The PDK used here is ASAP7 with modified .lib files: the timing, capacitance and power values were changed, while the .lef, .gds and wire RC files are unchanged. All results below are for the modified .lib, and differ from what the original PDK gives.

## config.mk

```make
export PLATFORM = asap7
export DESIGN_NAME = sap_control_unit
export DESIGN_NICKNAME = d
export VERILOG_FILES = /design/src/rtl/sap_control_unit.sv
export SDC_FILE = /design/constraint.sdc
export NUM_CORES = 1
export LEC_CHECK = 0
export ABC_AREA = 1
export BC_NLDM_LIB_FILES = /design/modified/asap7sc7p5t_AO_RVT_FF_nldm_211120.lib /design/modified/asap7sc7p5t_INVBUF_RVT_FF_nldm_220122.lib /design/modified/asap7sc7p5t_OA_RVT_FF_nldm_211120.lib /design/modified/asap7sc7p5t_SIMPLE_RVT_FF_nldm_211120.lib /design/modified/asap7sc7p5t_SEQ_RVT_FF_nldm_220123.lib
export BUFFER_PORTS_ARGS = -buffer_cell BUFx2_ASAP7_75t_R
export CELL_PAD_IN_SITES_DETAIL_PLACEMENT = 0
export CELL_PAD_IN_SITES_GLOBAL_PLACEMENT = 1
export CORE_ASPECT_RATIO = 1.2
export CORE_MARGIN = 1.2
export CORE_UTILIZATION = 37
export CORNER = BC
export DETAILED_ROUTE_END_ITERATION = 10
export HOLD_SLACK_MARGIN = 15.0
export PLACE_DENSITY = 0.84
export SYNTH_ARGS = -nofsm -noshare
export SYNTH_HDL_FRONTEND = slang
export SYNTH_SLANG_ARGS = --single-unit
```

## constraint.sdc

```tcl
# times in ps, capacitances in fF
create_clock -name clk -period 200 [get_ports clk]
set_clock_uncertainty 5 [all_clocks]
set_input_delay 40 -clock clk [delete_from_list [all_inputs] [get_ports clk]]
set_output_delay 40 -clock clk [all_outputs]
set_load 5 [all_outputs]
```

## src/rtl/sap_control_unit.sv

```systemverilog
// SAP-1.5 fetch/decode/execute sequencer: one-hot bus enables and load strobes from state + opcode.
// Optional CU_ILLEGAL_OP_HALT_EN: opcode 0xE halts and raises a sticky illegal_op instead of acting as NOP.
module sap_control_unit #(
    parameter int DATA_WIDTH = 8,
    parameter int ADDR_WIDTH = 4
) (
    input  logic                           clk,
    input  logic                           reset,
    input  logic [DATA_WIDTH-ADDR_WIDTH-1:0] opcode,
    input  logic [2:0]                     flags,
    output logic                           pc_enable,
    output logic                           load_pc,
    output logic                           oe_pc,
    output logic                           load_mar,
    output logic                           oe_ram,
    output logic                           load_ram,
    output logic                           load_ir,
    output logic                           oe_ir,
    output logic                           load_a,
    output logic                           oe_a,
    output logic                           load_b,
    output logic [1:0]                     alu_op,
    output logic                           oe_alu,
    output logic                           load_flags,
    output logic                           load_o,
    output logic                           halt,
    output logic                           illegal_op
);

    localparam int OP_W = DATA_WIDTH - ADDR_WIDTH;
    typedef logic [OP_W-1:0] op_t;

    localparam op_t OP_NOP = op_t'(4'h0);
    localparam op_t OP_LDA = op_t'(4'h1);
    localparam op_t OP_LDB = op_t'(4'h2);
    localparam op_t OP_ADD = op_t'(4'h3);
    localparam op_t OP_SUB = op_t'(4'h4);
    localparam op_t OP_AND = op_t'(4'h5);
    localparam op_t OP_OR  = op_t'(4'h6);
    localparam op_t OP_STA = op_t'(4'h7);
    localparam op_t OP_LDI = op_t'(4'h8);
    localparam op_t OP_JMP = op_t'(4'h9);
    localparam op_t OP_JC  = op_t'(4'hA);
    localparam op_t OP_JZ  = op_t'(4'hB);
    localparam op_t OP_JN  = op_t'(4'hC);
    localparam op_t OP_OUT = op_t'(4'hD);
    localparam op_t OP_ILL = op_t'(4'hE);
    localparam op_t OP_HLT = op_t'(4'hF);

    typedef enum logic [2:0] {
        S_F1   = 3'd0,
        S_F2   = 3'd1,
        S_DEC  = 3'd2,
        S_E1   = 3'd3,
        S_E2   = 3'd4,
        S_E3   = 3'd5,
        S_HALT = 3'd6
    } state_t;

    state_t state_q, state_d;

    always_ff @(posedge clk) begin
        if (reset) state_q <= S_F1;
        else       state_q <= state_d;
    end

`ifdef CU_ILLEGAL_OP_HALT_EN
    logic illegal_q, illegal_d;
    assign illegal_d = illegal_q | ((state_q == S_DEC) && (opcode == OP_ILL));

    always_ff @(posedge clk) begin
        if (reset) illegal_q <= 1'b0;
        else       illegal_q <= illegal_d;
    end

    assign illegal_op = illegal_q;
`else
    assign illegal_op = 1'b0;
`endif

    always_comb begin
        state_d    = state_q;
        pc_enable  = 1'b0;
        load_pc    = 1'b0;
        oe_pc      = 1'b0;
        load_mar   = 1'b0;
        oe_ram     = 1'b0;
        load_ram   = 1'b0;
        load_ir    = 1'b0;
        oe_ir      = 1'b0;
        load_a     = 1'b0;
        oe_a       = 1'b0;
        load_b     = 1'b0;
        alu_op     = 2'b00;
        oe_alu     = 1'b0;
        load_flags = 1'b0;
        load_o     = 1'b0;
        halt       = 1'b0;

        case (state_q)
            S_F1: begin
                oe_pc    = 1'b1;
                load_mar = 1'b1;
                state_d  = S_F2;
            end
            S_F2: begin
                oe_ram    = 1'b1;
                load_ir   = 1'b1;
                pc_enable = 1'b1;
                state_d   = S_DEC;
            end
            S_DEC: begin
                if (opcode == OP_NOP)      state_d = S_F1;
                else if (opcode == OP_HLT) state_d = S_HALT;
`ifdef CU_ILLEGAL_OP_HALT_EN
                else if (opcode == OP_ILL) state_d = S_HALT;
`else
                else if (opcode == OP_ILL) state_d = S_F1;
`endif
                else                       state_d = S_E1;
            end
            S_E1: begin
                state_d = S_F1;
                case (opcode)
                    OP_LDA, OP_LDB, OP_ADD, OP_SUB, OP_AND, OP_OR, OP_STA: begin
                        oe_ir    = 1'b1;
                        load_mar = 1'b1;
                        state_d  = S_E2;
                    end
                    OP_LDI: begin
                        oe_ir  = 1'b1;
                        load_a = 1'b1;
                    end
                    OP_JMP: begin
                        oe_ir   = 1'b1;
                        load_pc = 1'b1;
                    end
                    // Conditional jumps always present the target; only the PC load is gated.
                    OP_JC: begin
                        oe_ir   = 1'b1;
                        load_pc = flags[1];
                    end
                    OP_JZ: begin
                        oe_ir   = 1'b1;
                        load_pc = flags[0];
                    end
                    OP_JN: begin
                        oe_ir   = 1'b1;
                        load_pc = flags[2];
                    end
                    OP_OUT: begin
                        oe_a   = 1'b1;
                        load_o = 1'b1;
                    end
                    default: ;
                endcase
            end
            S_E2: begin
                state_d = S_F1;
                case (opcode)
                    OP_LDA: begin
                        oe_ram = 1'b1;
                        load_a = 1'b1;
                    end
                    OP_LDB: begin
                        oe_ram = 1'b1;
                        load_b = 1'b1;
                    end
                    OP_ADD, OP_SUB, OP_AND, OP_OR: begin
                        oe_ram  = 1'b1;
                        load_b  = 1'b1;
                        state_d = S_E3;
                    end
                    OP_STA: begin
                        oe_a     = 1'b1;
                        load_ram = 1'b1;
                    end
                    default: ;
                endcase
            end
            S_E3: begin
                alu_op     = 2'(opcode - OP_ADD);
                oe_alu     = 1'b1;
                load_a     = 1'b1;
                load_flags = 1'b1;
                state_d    = S_F1;
            end
            S_HALT: begin
                halt = 1'b1;
            end
            default: state_d = S_F1;
        endcase
    end

endmodule
```

## asap7_excerpts/config.mk

```make
# Excerpt of asap7/config.mk
# The design's config.mk overrides what is set with ?=.
export DONT_USE_CELLS          = *x1p*_ASAP7* *xp*_ASAP7*
export DONT_USE_CELLS          += SDF* ICG*
export MIN_ROUTING_LAYER       ?= M2
export MIN_CLK_ROUTING_LAYER   ?= M4
export MAX_ROUTING_LAYER       ?= M7
```

## asap7_excerpts/tech.lef

```lef
# Excerpt of asap7/lef/asap7_tech_1x_201209.lef
LAYER M1
  TYPE ROUTING ;
  DIRECTION VERTICAL ;
  PITCH 0.036 ;
  WIDTH 0.018 ;
END M1
LAYER M2
  TYPE ROUTING ;
  DIRECTION HORIZONTAL ;
  WIDTH 0.018 ;
  PITCH 0.045 0.036 ;
END M2
LAYER M3
  TYPE ROUTING ;
  DIRECTION VERTICAL ;
  PITCH 0.036 ;
  WIDTH 0.018 ;
END M3
LAYER M4
  TYPE ROUTING ;
  DIRECTION HORIZONTAL ;
  PITCH 0.048 ;
  WIDTH 0.024 ;
END M4
LAYER M5
  TYPE ROUTING ;
  DIRECTION VERTICAL ;
  PITCH 0.048 ;
  WIDTH 0.024 ;
END M5
LAYER M6
  TYPE ROUTING ;
  DIRECTION HORIZONTAL ;
  PITCH 0.064 ;
  WIDTH 0.032 ;
END M6
LAYER M7
  TYPE ROUTING ;
  DIRECTION VERTICAL ;
  PITCH 0.064 ;
  WIDTH 0.032 ;
  TYPE ROUTING ;
  DIRECTION VERTICAL ;
END M7
# Excerpt of asap7/lef/asap7sc7p5t_28_R_1x_220121a.lef
SITE asap7sc7p5t
  CLASS CORE ;
  SIZE 0.054 BY 0.270 ;
END asap7sc7p5t
```

## asap7_excerpts/setRC.tcl

```tcl
# Excerpt of asap7/setRC.tcl
# kohm/um and fF/um, for estimates until the routed wires are extracted.
set_layer_rc -layer M2 -resistance 4.62311E-02 -capacitance 1.84542E-01
set_layer_rc -layer M3 -resistance 3.63251E-02 -capacitance 1.53955E-01
set_layer_rc -layer M4 -resistance 2.03083E-02 -capacitance 1.89434E-01
set_layer_rc -layer M5 -resistance 1.93005E-02 -capacitance 1.71593E-01
set_layer_rc -layer M6 -resistance 1.18619E-02 -capacitance 1.76146E-01
set_layer_rc -layer M7 -resistance 1.25311E-02 -capacitance 1.47030E-01
set_wire_rc -signal -resistance 3.23151E-02 -capacitance 1.73323E-01
set_wire_rc -clock -resistance 5.13971E-02 -capacitance 1.44549E-01
```

## asap7_excerpts/modified/cells.lib

```liberty
/* Modified .lib (not the original ASAP7 values) */
/* An excerpt, not the whole library; the values are the modified ones that the flow read. It holds,
   for a selection of cell families, the type with the most total area after synthesis of the first
   run. It also covers part of the worst setup path after synthesis of the first run. Some of that
   path's arcs have their delay table, with only the index points near the path's slews and loads.
   Of an arc's conditions, only those that set its delay on the path are kept. The other tables are
   samples, cut to their first index points. All files have the units and conditions of the first.
   Everything else is left out. */
/* /design/modified/asap7sc7p5t_AO_RVT_FF_nldm_211120.lib (modified) */
library (asap7sc7p5t_AO_RVT_FF_nldm_211120) {
  delay_model : table_lookup;
  capacitive_load_unit (1,ff);
  leakage_power_unit : "1pW";
  time_unit : "1ps";
  voltage_unit : "1V";
  input_threshold_pct_fall : 50;
  input_threshold_pct_rise : 50;
  nom_voltage : 0.77;
  output_threshold_pct_fall : 50;
  output_threshold_pct_rise : 50;
  slew_lower_threshold_pct_fall : 10;
  slew_lower_threshold_pct_rise : 10;
  slew_upper_threshold_pct_fall : 90;
  slew_upper_threshold_pct_rise : 90;
  lu_table_template (delay_template_7x7_x1) {
    variable_1 : input_net_transition;
    variable_2 : total_output_net_capacitance;
  }
  cell (AO21x2_ASAP7_75t_R) {
    area : 0.10206;
    pin (Y) {
      direction : output;
      function : "(A1 * A2) + (B)";
      max_capacitance : 92.16;
      timing () {
        related_pin : "B";
        timing_sense : positive_unate;
        timing_type : combinational;
        when : "(!A1 * A2)";
        cell_fall (delay_template_7x7_x1) {
          index_1 ("5, 10");
          index_2 ("2.88, 5.76");
          values ( \
            "15.9097, 19.0892", \
            "16.7842, 19.961" \
          );
        }
      }
    }
    pin (A1) {
      direction : input;
      capacitance : 0.706384;
    }
    pin (A2) {
      direction : input;
      capacitance : 0.724536;
    }
    pin (B) {
      direction : input;
      capacitance : 0.724825;
    }
  }
  cell (AO22x1_ASAP7_75t_R) {
    area : 0.13122;
    leakage_power () {
      value : 116.442;
    }
    pin (Y) {
      direction : output;
      function : "(A1 * A2) + (B1 * B2)";
      max_capacitance : 46.08;
    }
    pin (A1) {
      direction : input;
      capacitance : 0.473238;
    }
    pin (A2) {
      direction : input;
      capacitance : 0.514246;
    }
    pin (B1) {
      direction : input;
      capacitance : 0.501014;
    }
    pin (B2) {
      direction : input;
      capacitance : 0.531387;
    }
  }
}
/* /design/modified/asap7sc7p5t_INVBUF_RVT_FF_nldm_220122.lib (modified) */
library (asap7sc7p5t_INVBUF_RVT_FF_nldm_211120) {
  lu_table_template (delay_template_7x7_x1) {
    variable_1 : input_net_transition;
    variable_2 : total_output_net_capacitance;
  }
  cell (BUFx6f_ASAP7_75t_R) {
    area : 0.1458;
    leakage_power () {
      value : 498.376;
    }
    pin (Y) {
      direction : output;
      function : "A";
      max_capacitance : 184.32;
      timing () {
        related_pin : "A";
        timing_sense : positive_unate;
        timing_type : combinational;
        cell_fall (delay_template_7x7_x1) {
          index_1 ("5, 10");
          index_2 ("5.76, 11.52");
          values ( \
            "11.432, 13.789", \
            "12.8863, 15.2607" \
          );
        }
      }
    }
    pin (A) {
      direction : input;
      capacitance : 1.37315;
    }
  }
  cell (INVx1_ASAP7_75t_R) {
    area : 0.04374;
    leakage_power () {
      value : 51.2074;
    }
    pin (Y) {
      direction : output;
      function : "!A";
      max_capacitance : 46.08;
      timing () {
        related_pin : "A";
        timing_sense : negative_unate;
        timing_type : combinational;
        cell_rise (delay_template_7x7_x1) {
          index_1 ("5, 10");
          index_2 ("0.72, 1.44");
          values ( \
            "4.01549, 5.54232", \
            "5.15819, 6.84248" \
          );
        }
      }
    }
    pin (A) {
      direction : input;
      capacitance : 0.567484;
    }
  }
}
/* /design/modified/asap7sc7p5t_OA_RVT_FF_nldm_211120.lib (modified) */
library (asap7sc7p5t_OA_RVT_FF_nldm_211120) {
  lu_table_template (delay_template_7x7_x1) {
    variable_1 : input_net_transition;
    variable_2 : total_output_net_capacitance;
  }
  power_lut_template (power_template_7x7_x1) {
    variable_1 : input_transition_time;
    variable_2 : total_output_net_capacitance;
  }
  cell (OAI21x1_ASAP7_75t_R) {
    area : 0.11664;
    leakage_power () {
      value : 152.93;
    }
    pin (Y) {
      direction : output;
      function : "(!A1 * !A2) + (!B)";
      max_capacitance : 46.08;
      timing () {
        related_pin : "A1";
        timing_sense : negative_unate;
        timing_type : combinational;
        cell_rise (delay_template_7x7_x1) {
          index_1 ("5, 10, 20");
          index_2 ("0.72, 1.44, 2.88");
          values ( \
            "4.19326, 5.24702, 7.28585", \
            "5.02124, 6.05847, 8.10354", \
            "6.40305, 7.68598, 9.87663" \
          );
        }
      }
      internal_power () {
        related_pin : "B";
        when : "(!A1 * A2)";
        rise_power (power_template_7x7_x1) {
          index_1 ("5, 10, 20");
          index_2 ("0.72, 1.44, 2.88");
          values ( \
            "0.304865, 0.31076, 0.318959", \
            "0.297803, 0.30136, 0.308876", \
            "0.297887, 0.300587, 0.303399" \
          );
        }
      }
    }
    pin (A1) {
      direction : input;
      capacitance : 1.07811;
    }
    pin (A2) {
      direction : input;
      capacitance : 0.93866;
    }
    pin (B) {
      direction : input;
      capacitance : 1.19963;
    }
  }
}
/* /design/modified/asap7sc7p5t_SIMPLE_RVT_FF_nldm_211120.lib (modified) */
library (asap7sc7p5t_SIMPLE_RVT_FF_nldm_250407) {
  lu_table_template (delay_template_7x7) {
    variable_1 : input_net_transition;
    variable_2 : total_output_net_capacitance;
  }
  power_lut_template (power_template_7x7) {
    variable_1 : input_transition_time;
    variable_2 : total_output_net_capacitance;
  }
  cell (AND2x2_ASAP7_75t_R) {
    area : 0.08748;
    pin (Y) {
      direction : output;
      function : "(A * B)";
      max_capacitance : 92.16;
      timing () {
        related_pin : "B";
        timing_sense : positive_unate;
        timing_type : combinational;
        cell_fall (delay_template_7x7) {
          index_1 ("5, 10");
          index_2 ("1.44, 2.88");
          values ( \
            "8.91482, 10.3505", \
            "9.96576, 11.4015" \
          );
        }
      }
    }
    pin (A) {
      direction : input;
      capacitance : 0.571182;
    }
    pin (B) {
      direction : input;
      capacitance : 0.582781;
    }
  }
  cell (AND2x4_ASAP7_75t_R) {
    area : 0.1458;
    pin (Y) {
      direction : output;
      function : "(A * B)";
      max_capacitance : 184.32;
      timing () {
        related_pin : "A";
        timing_sense : positive_unate;
        timing_type : combinational;
        cell_fall (delay_template_7x7) {
          index_1 ("5, 10");
          index_2 ("2.88, 5.76, 11.52");
          values ( \
            "9.13402, 10.5619, 13.0047", \
            "10.2211, 11.6493, 14.0934" \
          );
        }
      }
    }
    pin (A) {
      direction : input;
      capacitance : 1.13957;
    }
    pin (B) {
      direction : input;
      capacitance : 1.09817;
    }
  }
  cell (AND3x1_ASAP7_75t_R) {
    area : 0.08748;
    cell_leakage_power : 122.516;
    leakage_power () {
      value : 122.516;
    }
    pin (Y) {
      direction : output;
      function : "(A * B * C)";
      max_capacitance : 46.08;
      internal_power () {
        related_pin : "C";
        rise_power (power_template_7x7) {
          index_1 ("5, 10, 20");
          index_2 ("0.72, 1.44");
          values ( \
            "0.257109, 0.264091", \
            "0.249527, 0.256434", \
            "0.242493, 0.247012" \
          );
        }
      }
    }
    pin (A) {
      direction : input;
      capacitance : 0.659855;
    }
    pin (B) {
      direction : input;
      capacitance : 0.618571;
    }
    pin (C) {
      direction : input;
      capacitance : 0.651871;
    }
  }
  cell (NAND2x1_ASAP7_75t_R) {
    area : 0.08748;
    cell_leakage_power : 96.3901;
    leakage_power () {
      value : 96.3901;
    }
    pin (Y) {
      direction : output;
      function : "(!A) + (!B)";
      max_capacitance : 46.08;
      timing () {
        related_pin : "A";
        timing_sense : negative_unate;
        timing_type : combinational;
        cell_rise (delay_template_7x7) {
          index_1 ("5, 10");
          index_2 ("0.72, 1.44");
          values ( \
            "6.9019, 8.68391", \
            "8.36064, 10.1533" \
          );
        }
      }
    }
    pin (A) {
      direction : input;
      capacitance : 1.04661;
    }
    pin (B) {
      direction : input;
      capacitance : 1.04813;
    }
  }
  cell (NOR2x1_ASAP7_75t_R) {
    area : 0.08748;
    cell_leakage_power : 90.3696;
    leakage_power () {
      value : 90.3696;
    }
    pin (Y) {
      direction : output;
      function : "(!A * !B)";
      max_capacitance : 46.08;
      timing () {
        related_pin : "A";
        timing_sense : negative_unate;
        timing_type : combinational;
        cell_rise (delay_template_7x7) {
          index_1 ("5, 10");
          index_2 ("0.72, 1.44");
          values ( \
            "6.6585, 8.51233", \
            "7.85451, 9.76751" \
          );
        }
      }
    }
    pin (A) {
      direction : input;
      capacitance : 1.10033;
    }
    pin (B) {
      direction : input;
      capacitance : 1.11523;
    }
  }
  cell (OR3x1_ASAP7_75t_R) {
    area : 0.08748;
    cell_leakage_power : 125.228;
    leakage_power () {
      value : 125.228;
    }
    pin (Y) {
      direction : output;
      function : "(A) + (B) + (C)";
      max_capacitance : 46.08;
      timing () {
        related_pin : "A";
        timing_sense : positive_unate;
        timing_type : combinational;
        cell_rise (delay_template_7x7) {
          index_1 ("5, 10");
          index_2 ("0.72, 1.44");
          values ( \
            "6.19103, 7.48098", \
            "7.06316, 8.35475" \
          );
        }
      }
    }
    pin (A) {
      direction : input;
      capacitance : 0.745212;
    }
    pin (B) {
      direction : input;
      capacitance : 0.699033;
    }
    pin (C) {
      direction : input;
      capacitance : 0.736746;
    }
  }
  cell (TIELOx1_ASAP7_75t_R) {
    area : 0.04374;
    cell_leakage_power : 2.03477;
    leakage_power () {
      value : 2.03477;
    }
    pin (L) {
      direction : output;
      function : "0";
    }
  }
}
/* /design/modified/asap7sc7p5t_SEQ_RVT_FF_nldm_220123.lib (modified) */
library (asap7sc7p5t_SEQ_RVT_FF_nldm_220123) {
  lu_table_template (delay_template_7x7) {
    variable_1 : input_net_transition;
    variable_2 : total_output_net_capacitance;
  }
  power_lut_template (passive_power_template_7x1) {
    variable_1 : input_transition_time;
  }
  cell (DFFHQNx1_ASAP7_75t_R) {
    area : 0.2916;
    leakage_power () {
      value : 207.963;
    }
    pin (QN) {
      direction : output;
      function : "IQN";
      max_capacitance : 46.08;
      timing () {
        related_pin : "CLK";
        timing_sense : non_unate;
        timing_type : rising_edge;
        cell_rise (delay_template_7x7) {
          index_1 ("5, 10");
          index_2 ("0.72, 1.44, 2.88");
          values ( \
            "19.2403, 21.1391, 24.2438", \
            "20.1368, 22.013, 25.1212" \
          );
        }
      }
    }
    pin (CLK) {
      direction : input;
      capacitance : 0.391508;
      internal_power () {
        when : "(!D * !QN)";
        fall_power (passive_power_template_7x1) {
          index_1 ("5, 10, 20");
          values ( \
            "0.554753, 0.550275, 0.54629" \
          );
        }
      }
    }
    pin (D) {
      direction : input;
      capacitance : 0.466012;
    }
    ff (IQN,IQNN) {
      clocked_on : "CLK";
      next_state : "!D";
    }
  }
}
```

# results with the modified .lib
## Yosys cells after proc, flatten, opt, wreduce, memory -nomap -nowiden

Cells that the tools add are included.

- Memories: 0
- Memory bits (writable): 0
- Memory bits (read-only): 0
- Bits of input ports: 9
- Latch bits: 0
- Bits in registers: 3

- Multipliers: 0
- Reductions and logical operators: 7
- Add/sub/neg operators: 1
- Shift-type cells: 0
- Bitwise logic cells: 0
- Equality and inequality tests: 21
- Multiplexer cells: 29
- Magnitude comparators: 0
- Divide/modulo/power cells: 0

Operator list:

| operator | count |
|---|---|
| 4-bit == test (second input constant) | 8 |
| 3-bit one-hot mux with 6 select lines | 1 |
| 1-bit 2-to-1 mux | 17 |
| 4-bit by 3-bit == test with 1-bit output (second input constant) | 4 |
| 3-bit 2-to-1 mux | 4 |
| 12-bit OR reduction | 1 |
| 3-bit == test (second input constant) | 3 |
| 4-bit by 2-bit == test with 1-bit output (second input constant) | 2 |
| 7-bit OR reduction | 1 |
| 3-bit by 2-bit == test with 1-bit output (second input constant) | 2 |
| 1-bit one-hot mux with 2 select lines | 3 |
| 6-bit OR reduction | 1 |
| 5-bit OR reduction | 1 |
| 4-bit by 1-bit == test with 1-bit output (second input constant) | 1 |
| 4-bit logical NOT | 1 |
| 2-bit 2-to-1 mux | 2 |
| 1-bit one-hot mux with 4 select lines | 1 |
| 4-bit OR reduction | 1 |
| 3-bit by 1-bit == test with 1-bit output (second input constant) | 1 |
| 3-bit logical NOT | 1 |
| 1-bit one-hot mux with 3 select lines | 1 |
| 2-bit subtractor (second input constant) | 1 |

## Logic depth before layout (Yosys ltp)

Gate-level depths: netlist of the first run.

- Depth in word-level cells: 5
- Mapped depth: 7

## Worst setup path after synthesis of the first run

OpenSTA, ideal clock, no wires.

- Path type: input to output
- Start point: in opcode[1]
- End point: out oe_a
- Path buffers: 1
- Setup slack: 57.1 ps
- Data required time: 155.0 ps
- Data arrival time: 97.9 ps
- Stages on the path: 5
- Cells stage by stage: BUFx6f AND2x4 AND2x2 AND2x4 AO21x2

- Cells in the longest elaborated chain, start to end: 3

RTL lines:

| item | line | RTL |
|---|---|---|
| start, declared | 9 | `input logic [DATA_WIDTH-ADDR_WIDTH-1:0] opcode,` |
| 4-bit by 3-bit == test with 1-bit output or 4-bit == test (tied branches) | 160, 124 |  |
| 1-bit 2-to-1 mux (on tied branches) | 160, 124 |  |
| 1-bit one-hot mux with 2 select lines * | 100 | `case (state_q)` |
| end, declared | 20 | `output logic oe_a,` |

Mark *: on every way between the ends. The rest lies on a longest branch, timed or not.

## Worst setup path in the final report of the first run

- Start point: in opcode[1]
- End point: out oe_ram

- Cells in the longest elaborated chain, start to end: 4

RTL lines:

| item | line | RTL |
|---|---|---|
| 4-bit by 2-bit == test with 1-bit output, or another cell as far along | 160 | `case (opcode)` |
| 6-bit OR reduction (no line) * | - |  |
| 1-bit 2-to-1 mux * | 160 |  |
| 1-bit one-hot mux with 2 select lines * | 100 |  |
| end, declared | 15 | `output logic oe_ram,` |

Marked as above.

## Use of the excerpt's cells after synthesis of the first run

Cells by type:

| library cell | count | total area (um^2) |
|---|---|---|
| OAI21x1 | 13 | 1.516 |
| AND3x1 | 12 | 1.050 |
| DFFHQNx1 | 3 | 0.875 |
| NAND2x1 | 10 | 0.875 |
| AND2x2 | 8 | 0.700 |
| INVx1 | 13 | 0.569 |
| BUFx6f | 3 | 0.437 |
| AND2x4 | 2 | 0.292 |
| NOR2x1 | 2 | 0.175 |
| OR3x1 | 2 | 0.175 |
| AO22x1 | 1 | 0.131 |
| AO21x2 | 1 | 0.102 |
| TIELOx1 | 1 | 0.044 |
| other types (9) | 18 | 1.662 |
| all cells | 89 | 8.602 |

## Slew, load and delay along the worst setup path after synthesis of the first run

OpenSTA, ideal clock, no wires.

- Path type: input to output
- Input arrival: 40.0 ps

Arc by arc:

| library cell | timing arc | transitions | input slew (ps) | load capacitance (fF) | cell delay (ps) | arrival at the output (ps) |
|---|---|---|---|---|---|---|
| BUFx6f | A to Y | fall to fall | 0.0 | 8.22 | 11.0 | 51.0 |
| AND2x4 | A to Y | fall to fall | 8.9 | 2.21 | 9.7 | 60.6 |
| AND2x2 | B to Y | fall to fall | 4.1 | 1.12 | 8.4 | 69.0 |
| AND2x4 | A to Y | fall to fall | 4.2 | 5.72 | 10.4 | 79.4 |
| AO21x2 | B to Y | fall to fall | 6.8 | 5.00 | 18.6 | 97.9 |

- Data arrival time: 97.9 ps
- Data required time: 155.0 ps
- Setup slack: 57.1 ps

# results with the modified .lib
==> report_table.html, run 1 <==
<table>
<tr><th>Metric</th><th>Value</th></tr>
<tr><th colspan="2">Routing</th></tr>
<tr><td>WL M2</td><td>roughly 51 um</td></tr>
<tr><td>Antenna viol nets, final</td><td>0</td></tr>
<tr><td>M3 wire length</td><td>approximately 85 um</td></tr>
<tr><td>Post-detailed-routing wire length</td><td>about 170 um</td></tr>
<tr><td>Number of design-rule violations left by the first detailed-router iteration</td><td>24</td></tr>
<tr><td>Overall via count from detail_route</td><td>~730</td></tr>
<tr><td>Drt wl/cell</td><td>about 1.1 um</td></tr>
<tr><td>DRC</td><td>0</td></tr>
<tr><td>First-pass detailed-route iteration total</td><td>2</td></tr>
<tr><td>M4 Wirelength</td><td>~20 um</td></tr>
<tr><td>DR vias/cell</td><td>slightly below 5</td></tr>
<tr><th colspan="2">Power</th></tr>
<tr><td>Internal Pwr Total</td><td>0.06757 mW</td></tr>
<tr><td>Net Sw Frac</td><td>about half</td></tr>
<tr><td>Power per unit of standard cell area</td><td>between 10,000 and 15,000 mW/mm^2</td></tr>
<tr><td>Part of the power in combinational logic</td><td>between 50% and 60%</td></tr>
<tr><td>Leak</td><td>approximately 12 nW</td></tr>
<tr><td>Switch Pwr</td><td>~0.070 mW</td></tr>
<tr><td>Sequential share of power</td><td>between 20% and 30%</td></tr>
<tr><td>Worst vdd ir</td><td>2.830 mV</td></tr>
<tr><td>Fraction of power consumed by the clock network</td><td>roughly 22%</td></tr>
<tr><th colspan="2">Worst setup path</th></tr>
<tr><td>Startpoint kind of the worst setup timing path</td><td>input port</td></tr>
<tr><td>Launching element of the worst setup path</td><td>opcode[1]</td></tr>
<tr><td>Critical Path Fanout Max</td><td>8</td></tr>
<tr><td>Length in cells of the worst reg-to-reg path</td><td>6</td></tr>
<tr><td>Worst path bufs/invs</td><td>4</td></tr>
<tr><td>Critical path class</td><td>in -&gt; out</td></tr>
<tr><td>Slowest stage cell, crit path</td><td>BUFx2</td></tr>
<tr><td>Cell class contributing the biggest share of worst-path delay</td><td>buffers and inverters</td></tr>
<tr><td>Required time worst endpoint</td><td>155 ps</td></tr>
<tr><td>Stages on worst setup path</td><td>7</td></tr>
<tr><td>Crit path largest cell delay</td><td>about 18 ps</td></tr>
<tr><td>End point of the critical path</td><td>oe_ram</td></tr>
<tr><td>Worst flop-to-flop path startpoint</td><td>state_q[1]</td></tr>
<tr><td>CP Capture Type</td><td>output port</td></tr>
<tr><td>Endpoint of the lowest-slack register-to-register path</td><td>state_q[2]</td></tr>
<tr><td>Crit-path most repeated cell</td><td>BUFx2</td></tr>
<tr><td>CP arrival</td><td>around 120 ps</td></tr>
<tr><td>Series of cell instances along the critical path</td><td>BUFx2 &gt; INVx2 &gt; NAND2x2 &gt; AO22x1 &gt; INVx1 &gt; OAI21x1 &gt; BUFx2</td></tr>
<tr><td>Worst reg-to-reg setup slack</td><td>105 ps</td></tr>
<tr><th colspan="2">Cells and area</th></tr>
<tr><td>Top flop regs</td><td>state_q x3</td></tr>
<tr><td>Non-filler cells in the finished layout</td><td>150</td></tr>
<tr><td>Top reg by flops</td><td>state_q</td></tr>
<tr><td>Layout overhead on the synthesized area</td><td>29.49%</td></tr>
<tr><td>Proportion of layout cells with a drive suffix above 1</td><td>45.54%</td></tr>
<tr><td>Inserted Diodes</td><td>0</td></tr>
<tr><td>Largest register FFs</td><td>3</td></tr>
<tr><td>Net count of the finished layout</td><td>~120</td></tr>
<tr><th colspan="2">Timing</th></tr>
<tr><td>Sum of negative setup slack</td><td>0 ps</td></tr>
<tr><td>Relative max-transition margin</td><td>just over 90%</td></tr>
<tr><td>Fmax achieved</td><td>~6000 MHz</td></tr>
<tr><td>Portion of the clock cycle consumed by the worst path in the final layout</td><td>roughly 84%</td></tr>
<tr><td>Number of max-slew violations in the final report</td><td>0</td></tr>
<tr><td>Final setup violation count</td><td>0</td></tr>
<tr><td>Final worst path period need</td><td>between 150 and 200 ps</td></tr>
<tr><td>Slew of the pin with the lowest slew margin</td><td>roughly 30 ps</td></tr>
<tr><td>Hold Violations, Final</td><td>0</td></tr>
<tr><td>Unrepaired setup endpoints after global routing</td><td>no</td></tr>
<tr><th colspan="2">Yosys</th></tr>
<tr><td>Xor/xnor cell area share of the yosys netlist</td><td>0%</td></tr>
<tr><td>Cells after Synth</td><td>89</td></tr>
<tr><td>Complex-gate fraction of the synthesized area</td><td>25.59%</td></tr>
<tr><td>Fraction of the yosys area taken by sequential cells</td><td>between 10% and 20%</td></tr>
<tr><td>Synthesis-stage register bit count</td><td>3</td></tr>
<tr><td>Nets in the synthesized netlist</td><td>just under 100</td></tr>
<tr><td>Simple-gate area share of the yosys netlist</td><td>45.42%</td></tr>
<tr><td>Proportion of synthesized flip-flops having asynchronous set or reset</td><td>0%</td></tr>
<tr><td>Share of synthesized cell area in full adder, half adder and majority cells</td><td>0%</td></tr>
<tr><td>Netlist area before placement</td><td>8.602 um^2</td></tr>
<tr><td>Post-synthesis average cell area</td><td>0.09665 um^2</td></tr>
<tr><td>Top flip-flop cell by instance count after synthesis</td><td>DFFHQNx1</td></tr>
<tr><td>Largest family of logic cells by synthesized area</td><td>simple AND/OR/NAND/NOR gates</td></tr>
<tr><td>Unique cell type count in the Yosys netlist</td><td>22</td></tr>
<tr><td>Synth warn</td><td>1</td></tr>
<tr><th colspan="2">Clock network</th></tr>
<tr><td>Clock tree from TritonCTS</td><td>done</td></tr>
<tr><td>H-tree depth</td><td>1</td></tr>
<tr><td>Number of gates given a new drive strength after cts</td><td>0</td></tr>
<tr><td>Clock slew at the register clock pins of the worst setup and hold paths</td><td>between 5 and 6 ps</td></tr>
<tr><td>Maximum count of clock buffers along a single path</td><td>2</td></tr>
<tr><td>Worst skew pair latency</td><td>~22 ps</td></tr>
<tr><td>Buffer type at the clock tree root</td><td>BUFx2</td></tr>
<tr><td>CTS hold repair buffers</td><td>0</td></tr>
<tr><td>Setup fix buffers added after clock tree synthesis</td><td>0</td></tr>
<tr><td>TritonCTS buffer count</td><td>3</td></tr>
<tr><td>Number of clock sinks</td><td>3</td></tr>
<tr><th colspan="2">Placed design</th></tr>
<tr><td>Cell count after placement</td><td>~150</td></tr>
<tr><td>Final estimated routing congestion in global placement</td><td>0.4503</td></tr>
<tr><td>Hpwl dp</td><td>approximately 150 um</td></tr>
<tr><td># port buffers</td><td>25</td></tr>
<tr><th colspan="2">Global route</th></tr>
<tr><td>Pin count of the biggest net entering global routing</td><td>9</td></tr>
<tr><td>Number of global-route vias before repair</td><td>slightly above 700</td></tr>
<tr><td>Aggregate global-route resource usage</td><td>4.260%</td></tr>
<tr><td>Global-route wire length before repair</td><td>281 um</td></tr>
<tr><td>Total gr overflow</td><td>0</td></tr>
<tr><th colspan="2">Die</th></tr>
<tr><td>Floorplan row count</td><td>19</td></tr>
<tr><td>Starting utilization of the core area</td><td>approximately two fifths</td></tr>
<tr><td>Core box area</td><td>22.16 um^2</td></tr>
<tr><td>Number of I/O pins</td><td>27</td></tr>
<tr><td>Die ar.</td><td>52.24 um^2</td></tr>
<tr><td>Die width</td><td>6.801 um</td></tr>
<tr><td>Die Ht</td><td>7.681 um</td></tr>
<tr><th colspan="2">Status</th></tr>
<tr><td>Outcome</td><td>finished, final reports clean</td></tr>
<tr><th colspan="2">Flow run</th></tr>
<tr><td>Maximum Capacitance Violations</td><td>0</td></tr>
<tr><th colspan="2">Min path</th></tr>
<tr><td>HP Class</td><td>in -&gt; reg</td></tr>
</table>
how the worst min path moves through the flow:
stage                             to        from  slack (ps)  cells after the start
final                     state_q[2]       reset          28                      4
after global routing      state_q[0]       reset          29                      4
after CTS                 state_q[2]       reset          28                      4
after detailed placement  state_q[1]  state_q[0]          35                      4
after global placement    state_q[1]  state_q[0]          34                      4
after floorplan           state_q[1]  state_q[0]          32                      4
kinds of logic after synthesis:
family / after synthesis
AOI/OAI and AO/OA: 19
buffers and inverters: 25
DFF: 3
other: 1
and+or+nand+nor: 41
synth_stat cells, types with 3 or more instances:
cell	count	share of area, %
BUFx2	3	2.5
BUFx6f	3	5.1
AND2x2	8	8.1
NAND2x1	10	10
INVx2	6	4.1
INVx1	13	6.6
DFFHQNx1	3	10
OAI21x1	13	18
AND3x1	12	12
worst min-delay path, cell delays in order:
cell and delay (ps):
BUFx2 8, INVx1 6, OAI21x1 3, INVx2 2
metal layers:
metal	track usage, %	vias up	part of all wire (%)
M1	-	322	-
M2	7.457	353	30
M3	9.002	36	50
M4	1.952	21	12
M5	2.288	0	7.1
M6	0	0	0
M7	0	-	0
metrics by stage:
stage | util [%] | power [mW] | setup WS (ps) | area, um^2 | hold WS [ps]
after floorplan | - | 0.09415 | 57.06 | 8.602 | 32.32
after global placement | 49.08 | 0.1085 | 35.35 | 10.88 | 34.34
after detailed placement | 49.08 | 0.1089 | 33.63 | 10.88 | 34.83
after CTS | 50.26 | 0.1388 | 33.66 | 11.14 | 28.14
after global routing | 50.26 | 0.1445 | 29.81 | 11.14 | 28.89
final | 50.26 | 0.1377 | 32.94 | 11.14 | 27.78
area by class of cell:
cell class / count / area [um^2]
multi-input cells: 60 / 6.109
well taps: 38 / 1.108
repair buffers: 25 / 1.823
fillers: 162 / 11.02
clock buffers: 3 / 0.2187
tie cells: 1 / 0.04374
flip-flops and latches: 3 / 0.8748
clock inverters: 1 / 0.04374
inverters: 19 / 0.9185
layout by cell type (no fill, tap or decap):
cell type,netlist,final
NAND2x1,10,10
AND2x4,2,2
AOI21x1,1,1
NAND2x2,2,2
AO21x1,1,1
DFFHQNx1,3,3
AO22x1,1,1
AO21x2,1,1
AND3x2,2,2
INVx1,13,14
OAI22x1,1,1
NOR2x2,1,1
AND3x1,12,12
NOR2x1,2,2
INVx2,6,6
AND2x2,8,8
TIELOx1,1,1
BUFx2,3,28
OR3x1,2,2
OA21x2,1,1
OAI21x1,13,13
power groups by stage:
| stage | registers, mW | clock network, mW | logic, mW |
|---|---|---|---|
| global route | 0.0280 | 0.0316 | 0.0849 |
| CTS | 0.0276 | 0.0299 | 0.0813 |
| floorplan | 0.0267 | 0 | 0.0674 |
| finish | 0.0276 | 0.0300 | 0.0802 |
| detailed placement | 0.0278 | 0 | 0.0811 |
| global placement | 0.0278 | 0 | 0.0808 |
Note: power is estimated with default switching activity, not from simulation.
==> run 2, diff against run 1 <==
==> config.mk (replaced) <==
export PLATFORM = asap7
export DESIGN_NAME = sap_control_unit
export DESIGN_NICKNAME = d
export VERILOG_FILES = /design/src/rtl/sap_control_unit.sv
export SDC_FILE = /design/constraint.sdc
export NUM_CORES = 1
export LEC_CHECK = 0
export ABC_AREA = 0
export BC_NLDM_LIB_FILES = /design/modified/asap7sc7p5t_AO_RVT_FF_nldm_211120.lib /design/modified/asap7sc7p5t_INVBUF_RVT_FF_nldm_220122.lib /design/modified/asap7sc7p5t_OA_RVT_FF_nldm_211120.lib /design/modified/asap7sc7p5t_SIMPLE_RVT_FF_nldm_211120.lib /design/modified/asap7sc7p5t_SEQ_RVT_FF_nldm_220123.lib
export BUFFER_PORTS_ARGS = -buffer_cell BUFx2_ASAP7_75t_R
export CELL_PAD_IN_SITES_DETAIL_PLACEMENT = 0
export CELL_PAD_IN_SITES_GLOBAL_PLACEMENT = 1
export CORE_ASPECT_RATIO = 1.2
export CORE_MARGIN = 1.2
export CORE_UTILIZATION = 29
export CORNER = BC
export DETAILED_ROUTE_END_ITERATION = 10
export HOLD_SLACK_MARGIN = 15.0
export PLACE_DENSITY = 0.75
export SYNTH_ARGS = -nofsm -noshare
export SYNTH_HDL_FRONTEND = slang
export SYNTH_SLANG_ARGS = --single-unit
==> constraint.sdc (replaced) <==
# times in ps, capacitances in fF
create_clock -name clk -period 140 [get_ports clk]
set_clock_uncertainty 5 [all_clocks]
set_input_delay 28 -clock clk [delete_from_list [all_inputs] [get_ports clk]]
set_output_delay 28 -clock clk [all_outputs]
set_load 5 [all_outputs]
# results with the modified .lib
==> report_table.html, run 2 <==
<table>
<tr><th>Metric</th><th>Value</th></tr>
<tr><th colspan="2">Status</th></tr>
<tr><td>Outcome</td><td>complete, but fails checks (was finished, final reports clean)</td></tr>
<tr><td>Failing checks</td><td>negative setup slack</td></tr>
<tr><th colspan="2">Clock network</th></tr>
<tr><td>H-tree depth</td><td>1 (unchanged)</td></tr>
<tr><td>Clock slew at the register clock pins of the worst setup and hold paths</td><td>5 ps (about the same)</td></tr>
<tr><td>Worst skew pair latency</td><td>21 ps (was 22 ps)</td></tr>
<tr><td>CTS hold repair buffers</td><td>0 (unchanged)</td></tr>
<tr><td>Clock tree from TritonCTS</td><td>done (unchanged)</td></tr>
<tr><td>Number of clock sinks</td><td>3 (unchanged)</td></tr>
<tr><td>Maximum count of clock buffers along a single path</td><td>2 (unchanged)</td></tr>
<tr><td>Buffer type at the clock tree root</td><td>BUFx2 (unchanged)</td></tr>
<tr><td>TritonCTS buffer count</td><td>3 (unchanged)</td></tr>
<tr><th colspan="2">Power</th></tr>
<tr><td>Leak</td><td>14.42 nW (was 12.30 nW)</td></tr>
<tr><td>Power per unit of standard cell area</td><td>18,320 mW/mm^2 (was 12,360 mW/mm^2)</td></tr>
<tr><td>Worst vdd ir</td><td>4.805 mV (was 2.830 mV)</td></tr>
<tr><th colspan="2">Die</th></tr>
<tr><td>Core box area</td><td>21.00 um^2 (was 22.16 um^2)</td></tr>
<tr><td>Number of I/O pins</td><td>27 (unchanged)</td></tr>
<tr><td>Die Ht</td><td>7.656 um (was 7.681 um)</td></tr>
<tr><td>Die ar.</td><td>51.91 um^2 (was 52.24 um^2)</td></tr>
<tr><td>Die width</td><td>6.780 um (was 6.801 um)</td></tr>
<tr><td>Floorplan row count</td><td>18 (was 19)</td></tr>
<tr><td>Starting utilization of the core area</td><td>31.81% (was 38.81%)</td></tr>
<tr><th colspan="2">Worst setup path</th></tr>
<tr><td>Series of cell instances along the critical path</td><td>INVx2 &gt; AND4x2 &gt; AND4x2 &gt; OR2x2 &gt; BUFx6f (was BUFx2 &gt; INVx2 &gt; NAND2x2 &gt; AO22x1 &gt; INVx1 &gt; OAI21x1 &gt; BUFx2)</td></tr>
<tr><td>CP Capture Type</td><td>output port (unchanged)</td></tr>
<tr><td>Critical path class</td><td>reg -&gt; out (was in -&gt; out)</td></tr>
<tr><td>Cell class contributing the biggest share of worst-path delay</td><td>simple AND/OR/NAND/NOR gates (was buffers and inverters)</td></tr>
<tr><td>Critical Path Fanout Max</td><td>5 (was 8)</td></tr>
<tr><td>Required time worst endpoint</td><td>107 ps (was 155 ps)</td></tr>
<tr><td>Slowest stage cell, crit path</td><td>DFFHQNx2 (was BUFx2)</td></tr>
<tr><td>Startpoint kind of the worst setup timing path</td><td>flop (was input port)</td></tr>
<tr><td>Crit path largest cell delay</td><td>27 ps (was 18 ps)</td></tr>
<tr><td>Worst path bufs/invs</td><td>2 (was 4)</td></tr>
<tr><td>CP arrival</td><td>112 ps (was 122 ps)</td></tr>
<tr><td>Crit-path most repeated cell</td><td>AND4x2 (was BUFx2)</td></tr>
<tr><th colspan="2">Yosys</th></tr>
<tr><td>Most frequent cells after synthesis</td><td>AND3x1 (8), AND4x2 (5), INVx1 (5), OA21x2 (5) (was INVx1 (13), OAI21x1 (13), AND3x1 (12), NAND2x1 (10), AND2x2 (8))</td></tr>
<tr><td>Most frequent cell after synthesis</td><td>AND3x1</td></tr>
<tr><td>Nets in the synthesized netlist</td><td>72 (was 98)</td></tr>
<tr><td>Simple-gate area share of the yosys netlist</td><td>44.32% (was 45.42%)</td></tr>
<tr><td>Unique cell type count in the Yosys netlist</td><td>24 (was 22)</td></tr>
<tr><td>Ranking of synthesized cells by area</td><td>DFFHQNx1 (13%), AND3x1 (10%), AND4x2 (8.7%) (was OAI21x1 (18%), AND3x1 (12%), DFFHQNx1 (10%))</td></tr>
<tr><td>Share of synthesized cell area in full adder, half adder and majority cells</td><td>0% (unchanged)</td></tr>
<tr><td>Fraction of synthesized cell area taken by the top area cell type</td><td>13.10% (was 17.63%)</td></tr>
<tr><td>Netlist area before placement</td><td>6.678 um^2 (was 8.602 um^2)</td></tr>
<tr><td>Synthesis-stage register bit count</td><td>3 (unchanged)</td></tr>
<tr><td>Xor/xnor cell area share of the yosys netlist</td><td>5.022% (was 0%)</td></tr>
<tr><td>Cells after Synth</td><td>63 (was 89)</td></tr>
<tr><td>Post-synthesis average cell area</td><td>0.1060 um^2 (was 0.09665 um^2)</td></tr>
<tr><td>Largest family of logic cells by synthesized area</td><td>simple AND/OR/NAND/NOR gates (unchanged)</td></tr>
<tr><td>Fraction of the yosys area taken by sequential cells</td><td>13.10% (was 10.17%)</td></tr>
<tr><td>Complex-gate fraction of the synthesized area</td><td>20.74% (was 25.59%)</td></tr>
<tr><td>Library cell with the largest summed area after synthesis</td><td>DFFHQNx1 (was OAI21x1)</td></tr>
<tr><td>Synth warn</td><td>1 (unchanged)</td></tr>
<tr><td>Proportion of synthesized flip-flops having asynchronous set or reset</td><td>0% (unchanged)</td></tr>
<tr><td>Top flip-flop cell by instance count after synthesis</td><td>DFFHQNx1 (unchanged)</td></tr>
<tr><th colspan="2">Global route</th></tr>
<tr><td>Pin count of the biggest net entering global routing</td><td>11 (was 9)</td></tr>
<tr><td>Number of global-route vias before repair</td><td>671 (was 727)</td></tr>
<tr><td>Total gr overflow</td><td>0 (unchanged)</td></tr>
<tr><td>Global-route wire length before repair</td><td>281 um (unchanged)</td></tr>
<tr><td>Aggregate global-route resource usage</td><td>4.224% (was 4.260%)</td></tr>
<tr><th colspan="2">Timing</th></tr>
<tr><td>Final-layout worst hold slack</td><td>16.53 ps (was 27.78 ps)</td></tr>
<tr><td>Final setup violation count</td><td>4 (was 0)</td></tr>
<tr><td>Relative max-transition margin</td><td>91.30% (was 90.65%)</td></tr>
<tr><td>Slew of the pin with the lowest slew margin</td><td>27.86 ps (was 29.91 ps)</td></tr>
<tr><td>Hold Violations, Final</td><td>0 (unchanged)</td></tr>
<tr><td>Sum of negative setup slack</td><td>-12.51 ps (was 0 ps)</td></tr>
<tr><td>Number of max-slew violations in the final report</td><td>0 (unchanged)</td></tr>
<tr><td>Unrepaired setup endpoints after global routing</td><td>yes (was no)</td></tr>
<tr><td>Final worst path period need</td><td>~140 ps</td></tr>
<tr><td>Worst setup margin</td><td>-4.901 ps (was 32.94 ps)</td></tr>
<tr><td>Portion of the clock cycle consumed by the worst path in the final layout</td><td>103.5%</td></tr>
<tr><td>Fmax achieved</td><td>between 6000 and 7000 MHz</td></tr>
<tr><th colspan="2">Cells and area</th></tr>
<tr><td>Top flop regs</td><td>state_q x3 (unchanged)</td></tr>
<tr><td>Net count of the finished layout</td><td>106 (was 122)</td></tr>
<tr><td>Top reg by flops</td><td>state_q (unchanged)</td></tr>
<tr><td>Proportion of layout cells with a drive suffix above 1</td><td>73.96% (was 45.54%)</td></tr>
<tr><td>Largest register FFs</td><td>3 (unchanged)</td></tr>
<tr><td>Layout overhead on the synthesized area</td><td>61.56% (was 29.49%)</td></tr>
<tr><td>Non-filler cells in the finished layout</td><td>132 (was 150)</td></tr>
<tr><td>Inserted Diodes</td><td>0 (unchanged)</td></tr>
<tr><td>Most frequent cells in the layout</td><td>BUFx2 (17), BUFx3 (17), AND3x1 (7) (was BUFx2 (28), INVx1 (14), OAI21x1 (13))</td></tr>
<tr><th colspan="2">Routing</th></tr>
<tr><td>Antenna viol nets, final</td><td>0 (unchanged)</td></tr>
<tr><td>First-pass detailed-route iteration total</td><td>2 (unchanged)</td></tr>
<tr><td>Overall via count from detail_route</td><td>685 (was 732)</td></tr>
<tr><td>Post-detailed-routing wire length</td><td>170 um (unchanged)</td></tr>
<tr><td>Drt wl/cell</td><td>1.288 um (was 1.133 um)</td></tr>
<tr><td>DR vias/cell</td><td>5.189 (was 4.880)</td></tr>
<tr><td>Number of design-rule violations left by the first detailed-router iteration</td><td>6 (was 24)</td></tr>
<tr><td>DRC</td><td>0 (unchanged)</td></tr>
<tr><th colspan="2">Placed design</th></tr>
<tr><td>Cell count after placement</td><td>124 (was 146)</td></tr>
<tr><td>Hpwl dp</td><td>141.1 um (was 149.8 um)</td></tr>
<tr><td># port buffers</td><td>25 (unchanged)</td></tr>
<tr><td>Final estimated routing congestion in global placement</td><td>0.4794 (was 0.4503)</td></tr>
<tr><td>Dpl ws</td><td>0.2618 ps (was 33.63 ps)</td></tr>
<tr><th colspan="2">Flow run</th></tr>
<tr><td>Maximum Capacitance Violations</td><td>0 (unchanged)</td></tr>
<tr><th colspan="2">Min path</th></tr>
<tr><td>HP Class</td><td>in -&gt; reg (unchanged)</td></tr>
</table>
## run 2: where the power goes
group / internal, mW / switching [mW] / total [mW]
logic: 0.0527 / 0.0663 / 0.119
clock network: 0.0263 / 0.0155 / 0.0417
registers: 0.0309 / 0.00599 / 0.0369
total: 0.110 / 0.0878 / 0.198
## run 2: final cells by class
type	instances	area (um^2)
Clock inverter	1	0.04374
Fill cell	131	10.21
Multi-Input combinational cell	44	4.870
Inverter	8	0.4228
Timing Repair Buffer	36	3.237
Tap cell	36	1.050
Sequential cell	3	0.9040
Clock buffer	3	0.2187
Tie cell	1	0.04374
## run 2: cells by family (layout without fill, tap and decap cells)
kind of cell | count (synthesis) | after routing
XOR/XNOR | 2 | 2
AND/OR/NAND/NOR | 29 | 29
AO/OA/AOI/OAI | 13 | 13
flip-flops | 3 | 3
buffers and inverters | 15 | 48
other | 1 | 1
## run 2: tightest hold or removal path, stage by stage
cell	delay, ps
BUFx2	10
INVx1	4
OA21x2	6
## run 2: stage by stage
| step | cell area [um^2] | power, mW | utilization (%) |
|---|---|---|---|
| 2_1_floorplan | 6.678 | 0.1148 | - |
| 3_3_place_gp | 9.535 | 0.1412 | 45.42 |
| 3_5_place_dp | 9.535 | 0.1410 | 45.42 |
| 4_1_cts | 10.48 | 0.1932 | 49.93 |
| 5_1_grt | 10.79 | 0.2066 | 51.39 |
| 6_report | 10.79 | 0.1976 | 51.39 |
## run 2: what timing repair did
item                                    4_1_cts  5_1_grt
resized for setup                            12       14
setup buffers                                 4        0
cloned                                        0        0
pin swaps                                     4        2
endpoints found under the setup margin        7       13
## run 2: per-layer routing
| metal | up-vias | track usage (%) | routed length, um | share of wire [%] |
|---|---|---|---|---|
| M1 | 281 | - | - | - |
| M2 | 346 | 8.247 | 59 | 35 |
| M3 | 44 | 8.257 | 82 | 48 |
| M4 | 14 | 3.138 | 23 | 14 |
| M5 | 0 | 1.070 | 4 | 2.4 |
| M6 | 0 | 0 | 0 | 0 |
| M7 | - | 0 | 0 | 0 |
## run 2: worst paths after layout
path,start,cells after the start,endpoint,slack (ps)
max,state_q[2],5,oe_a,-5
min,reset,3,state_q[1],17
max reg2reg,state_q[2],5,state_q[0],45
min reg2reg,state_q[1],2,state_q[0],30
==> run 3, diff against run 2 <==
--- a/config.mk
+++ b/config.mk
@@ -12,11 +12,11 @@
 export CELL_PAD_IN_SITES_GLOBAL_PLACEMENT = 1
 export CORE_ASPECT_RATIO = 1.2
 export CORE_MARGIN = 1.2
-export CORE_UTILIZATION = 29
+export CORE_UTILIZATION = 32
 export CORNER = BC
 export DETAILED_ROUTE_END_ITERATION = 10
 export HOLD_SLACK_MARGIN = 15.0
-export PLACE_DENSITY = 0.75
+export PLACE_DENSITY = 0.79
 export SYNTH_ARGS = -nofsm -noshare
 export SYNTH_HDL_FRONTEND = slang
 export SYNTH_SLANG_ARGS = --single-unit
==> constraint.sdc (replaced) <==
# times in ps, capacitances in fF
create_clock -name clk -period 150 [get_ports clk]
set_clock_uncertainty 5 [all_clocks]
set_input_delay 30 -clock clk [delete_from_list [all_inputs] [get_ports clk]]
set_output_delay 30 -clock clk [all_outputs]
set_load 5 [all_outputs]
# results with the modified .lib
==> report_table.html, run 3 (synthesis gave the netlist of run 2 again) <==
<table>
<tr><th>Metric</th><th>Value</th></tr>
<tr><th colspan="2">Placed design</th></tr>
<tr><td>Final estimated routing congestion in global placement</td><td>0.4686 (was 0.4794)</td></tr>
<tr><td># port buffers</td><td>25 (unchanged)</td></tr>
<tr><td>Hpwl dp</td><td>135.2 um (was 141.1 um)</td></tr>
<tr><th colspan="2">Routing</th></tr>
<tr><td>Antenna viol nets, final</td><td>0 (unchanged)</td></tr>
<tr><td>DRC</td><td>0 (unchanged)</td></tr>
<tr><td>WL M2</td><td>66 um (was 59 um)</td></tr>
<tr><td>M3 wire length</td><td>78 um (was 82 um)</td></tr>
<tr><td>Overall via count from detail_route</td><td>644 (was 685)</td></tr>
<tr><td>M4 Wirelength</td><td>16 um (was 23 um)</td></tr>
<tr><td>Top routing layer used</td><td>M5 (unchanged)</td></tr>
<tr><td>Number of design-rule violations left by the first detailed-router iteration</td><td>17 (was 6)</td></tr>
<tr><td>First-pass detailed-route iteration total</td><td>2 (unchanged)</td></tr>
<tr><td>Drt wl/cell</td><td>1.398 um (was 1.288 um)</td></tr>
<tr><td>DR vias/cell</td><td>5.236 (was 5.189)</td></tr>
<tr><td>Post-detailed-routing wire length</td><td>172 um (was 170 um)</td></tr>
<tr><th colspan="2">Timing</th></tr>
<tr><td>Slew of the pin with the lowest slew margin</td><td>28.84 ps (was 27.86 ps)</td></tr>
<tr><td>Final worst path period need</td><td>around 150 ps</td></tr>
<tr><td>Fmax achieved</td><td>6703 MHz</td></tr>
<tr><td>Portion of the clock cycle consumed by the worst path in the final layout</td><td>99.45%</td></tr>
<tr><td>Final-layout worst hold slack</td><td>17.72 ps (was 16.53 ps)</td></tr>
<tr><td>Unrepaired setup endpoints after global routing</td><td>yes (unchanged)</td></tr>
<tr><td>Sum of negative setup slack</td><td>0 ps (was -12.51 ps)</td></tr>
<tr><td>Relative max-transition margin</td><td>90.99% (was 91.30%)</td></tr>
<tr><td>Number of max-slew violations in the final report</td><td>0 (unchanged)</td></tr>
<tr><td>Final setup violation count</td><td>0 (was 4)</td></tr>
<tr><td>Hold Violations, Final</td><td>0 (unchanged)</td></tr>
<tr><th colspan="2">Global route</th></tr>
<tr><td>Number of global-route vias before repair</td><td>667 (was 671)</td></tr>
<tr><td>Aggregate global-route resource usage</td><td>4.678% (was 4.224%)</td></tr>
<tr><td>Global-route wire length before repair</td><td>280 um (was 281 um)</td></tr>
<tr><td>Pin count of the biggest net entering global routing</td><td>11 (unchanged)</td></tr>
<tr><td>Total gr overflow</td><td>0 (unchanged)</td></tr>
<tr><th colspan="2">Power</th></tr>
<tr><td>Internal Pwr Total</td><td>0.09269 mW (was 0.1099 mW)</td></tr>
<tr><td>Net Sw Frac</td><td>46.23% (was 44.40%)</td></tr>
<tr><td>Fraction of power consumed by the clock network</td><td>23.6% (was 21.1%)</td></tr>
<tr><td>Worst vdd ir</td><td>4.218 mV (was 4.805 mV)</td></tr>
<tr><td>Part of the power in combinational logic</td><td>56.6% (was 60.2%)</td></tr>
<tr><td>Switch Pwr</td><td>0.07970 mW (was 0.08776 mW)</td></tr>
<tr><td>Leak</td><td>11.99 nW (was 14.42 nW)</td></tr>
<tr><td>Power per unit of standard cell area</td><td>17,890 mW/mm^2 (was 18,320 mW/mm^2)</td></tr>
<tr><td>Sequential share of power</td><td>19.8% (was 18.7%)</td></tr>
<tr><th colspan="2">Worst setup path</th></tr>
<tr><td>CP arrival</td><td>114 ps (was 112 ps)</td></tr>
<tr><td>Critical path class</td><td>reg -&gt; out (unchanged)</td></tr>
<tr><td>Critical Path Fanout Max</td><td>5 (unchanged)</td></tr>
<tr><td>Required time worst endpoint</td><td>115 ps (was 107 ps)</td></tr>
<tr><td>CP Capture Type</td><td>output port (unchanged)</td></tr>
<tr><td>Startpoint kind of the worst setup timing path</td><td>flop (unchanged)</td></tr>
<tr><th colspan="2">Clock network</th></tr>
<tr><td>Buffer type at the clock tree root</td><td>BUFx2 (unchanged)</td></tr>
<tr><td>Clock tree from TritonCTS</td><td>done (unchanged)</td></tr>
<tr><td>Clock slew at the register clock pins of the worst setup and hold paths</td><td>6 ps (was 5 ps)</td></tr>
<tr><td>Worst skew pair latency</td><td>21 ps (about the same)</td></tr>
<tr><td>Maximum count of clock buffers along a single path</td><td>2 (unchanged)</td></tr>
<tr><td>H-tree depth</td><td>1 (unchanged)</td></tr>
<tr><td>TritonCTS buffer count</td><td>3 (unchanged)</td></tr>
<tr><td>Number of clock sinks</td><td>3 (unchanged)</td></tr>
<tr><th colspan="2">Cells and area</th></tr>
<tr><td>Most frequent cells in the layout</td><td>BUFx2 (25), AND3x1 (7), INVx1 (6) (was BUFx2 (17), BUFx3 (17), AND3x1 (7))</td></tr>
<tr><td>Top flop regs</td><td>state_q x3 (unchanged)</td></tr>
<tr><td>Final core utilization</td><td>51.16% (was 51.39%)</td></tr>
<tr><td>Inserted Diodes</td><td>0 (unchanged)</td></tr>
<tr><td>Top reg by flops</td><td>state_q (unchanged)</td></tr>
<tr><td>Layout overhead on the synthesized area</td><td>44.32% (was 61.56%)</td></tr>
<tr><td>Leading cell type in the layout, fill and taps excluded</td><td>BUFx2</td></tr>
<tr><td>Largest register FFs</td><td>3 (unchanged)</td></tr>
<tr><td>Proportion of layout cells with a drive suffix above 1</td><td>67.42% (was 73.96%)</td></tr>
<tr><td>Net count of the finished layout</td><td>99 (was 106)</td></tr>
<tr><th colspan="2">Die</th></tr>
<tr><td>Die width</td><td>6.570 um (was 6.780 um)</td></tr>
<tr><td>Die Ht</td><td>7.404 um (was 7.656 um)</td></tr>
<tr><td>Starting utilization of the core area</td><td>35.45% (was 31.81%)</td></tr>
<tr><td>Core box area</td><td>18.84 um^2 (was 21.00 um^2)</td></tr>
<tr><td>Die ar.</td><td>48.64 um^2 (was 51.91 um^2)</td></tr>
<tr><td>Floorplan row count</td><td>17 (was 18)</td></tr>
<tr><td>Number of I/O pins</td><td>27 (unchanged)</td></tr>
<tr><th colspan="2">Min path</th></tr>
<tr><td>HP Class</td><td>in -&gt; reg (unchanged)</td></tr>
<tr><th colspan="2">Flow run</th></tr>
<tr><td>Maximum Capacitance Violations</td><td>0 (unchanged)</td></tr>
<tr><th colspan="2">Status</th></tr>
<tr><td>Outcome</td><td>finished, final reports clean (was complete, but fails checks)</td></tr>
</table>
run 3: cell count changes in the layout (fill, tap and decap cells not counted), sizes merged:
cell  change
BUF       -7
run 3: timing repair:
action                     CTS  global route
hold buffers                 0             0
setup endpoints to repair    2             5
gates resized for setup      5             5
setup buffers                1             1
pin swaps                    0             3
run 3: area by class of cell:
cell class,count,area [um^2]
fill,130,9.200
tap,34,0.9914
clock inverter,1,0.04374
inverter,8,0.4082
timing repair buffer,29,2.333
sequential,3,0.9040
multi-input combinational,44,4.695
clock buffer,3,0.2187
tie,1,0.04374
run 3: through the flow:
stage	instances	setup WS, ps	area, um^2	power (mW)
after floorplan	63	24.62	6.678	0.1072
after global placement	117	4.555	8.981	0.1277
after detailed placement	117	3.758	8.981	0.1275
after CTS	122	-1.454	9.404	0.1722
after global routing	123	-3.267	9.637	0.1823
final	123	0.8214	9.637	0.1724
run 3: power groups by stage:
stage / clock, mW / sequential (mW) / combinational, mW
floorplan: 0 / 0.0340 / 0.0732
global placement: 0 / 0.0348 / 0.0928
detailed placement: 0 / 0.0345 / 0.0930
CTS: 0.0413 / 0.0341 / 0.0967
global route: 0.0450 / 0.0346 / 0.103
finish: 0.0406 / 0.0341 / 0.0976
run 3: final timing paths:
path | from | to | slack (ps) | cells after the start
max | state_q[1] | oe_a | 0.8 | 5
min | reset | state_q[1] | 18 | 3
max reg2reg | state_q[2] | state_q[0] | 65 | 4
min reg2reg | state_q[1] | state_q[0] | 31 | 2
run 3: metal layers:
metal	global-route usage (%)	vias up
M1	-	267
M4	2.458	15
M3	8.948	34
M2	8.629	328
M5	3.058	0
M6	0	0
M7	0	-
run 3: critical path, stage by stage (launching register included):
cell,delay (ps)
DFFHQNx1,25
INVx2,9
AND3x2,17
AND5x2,20
OR2x2,10
BUFx6f,11
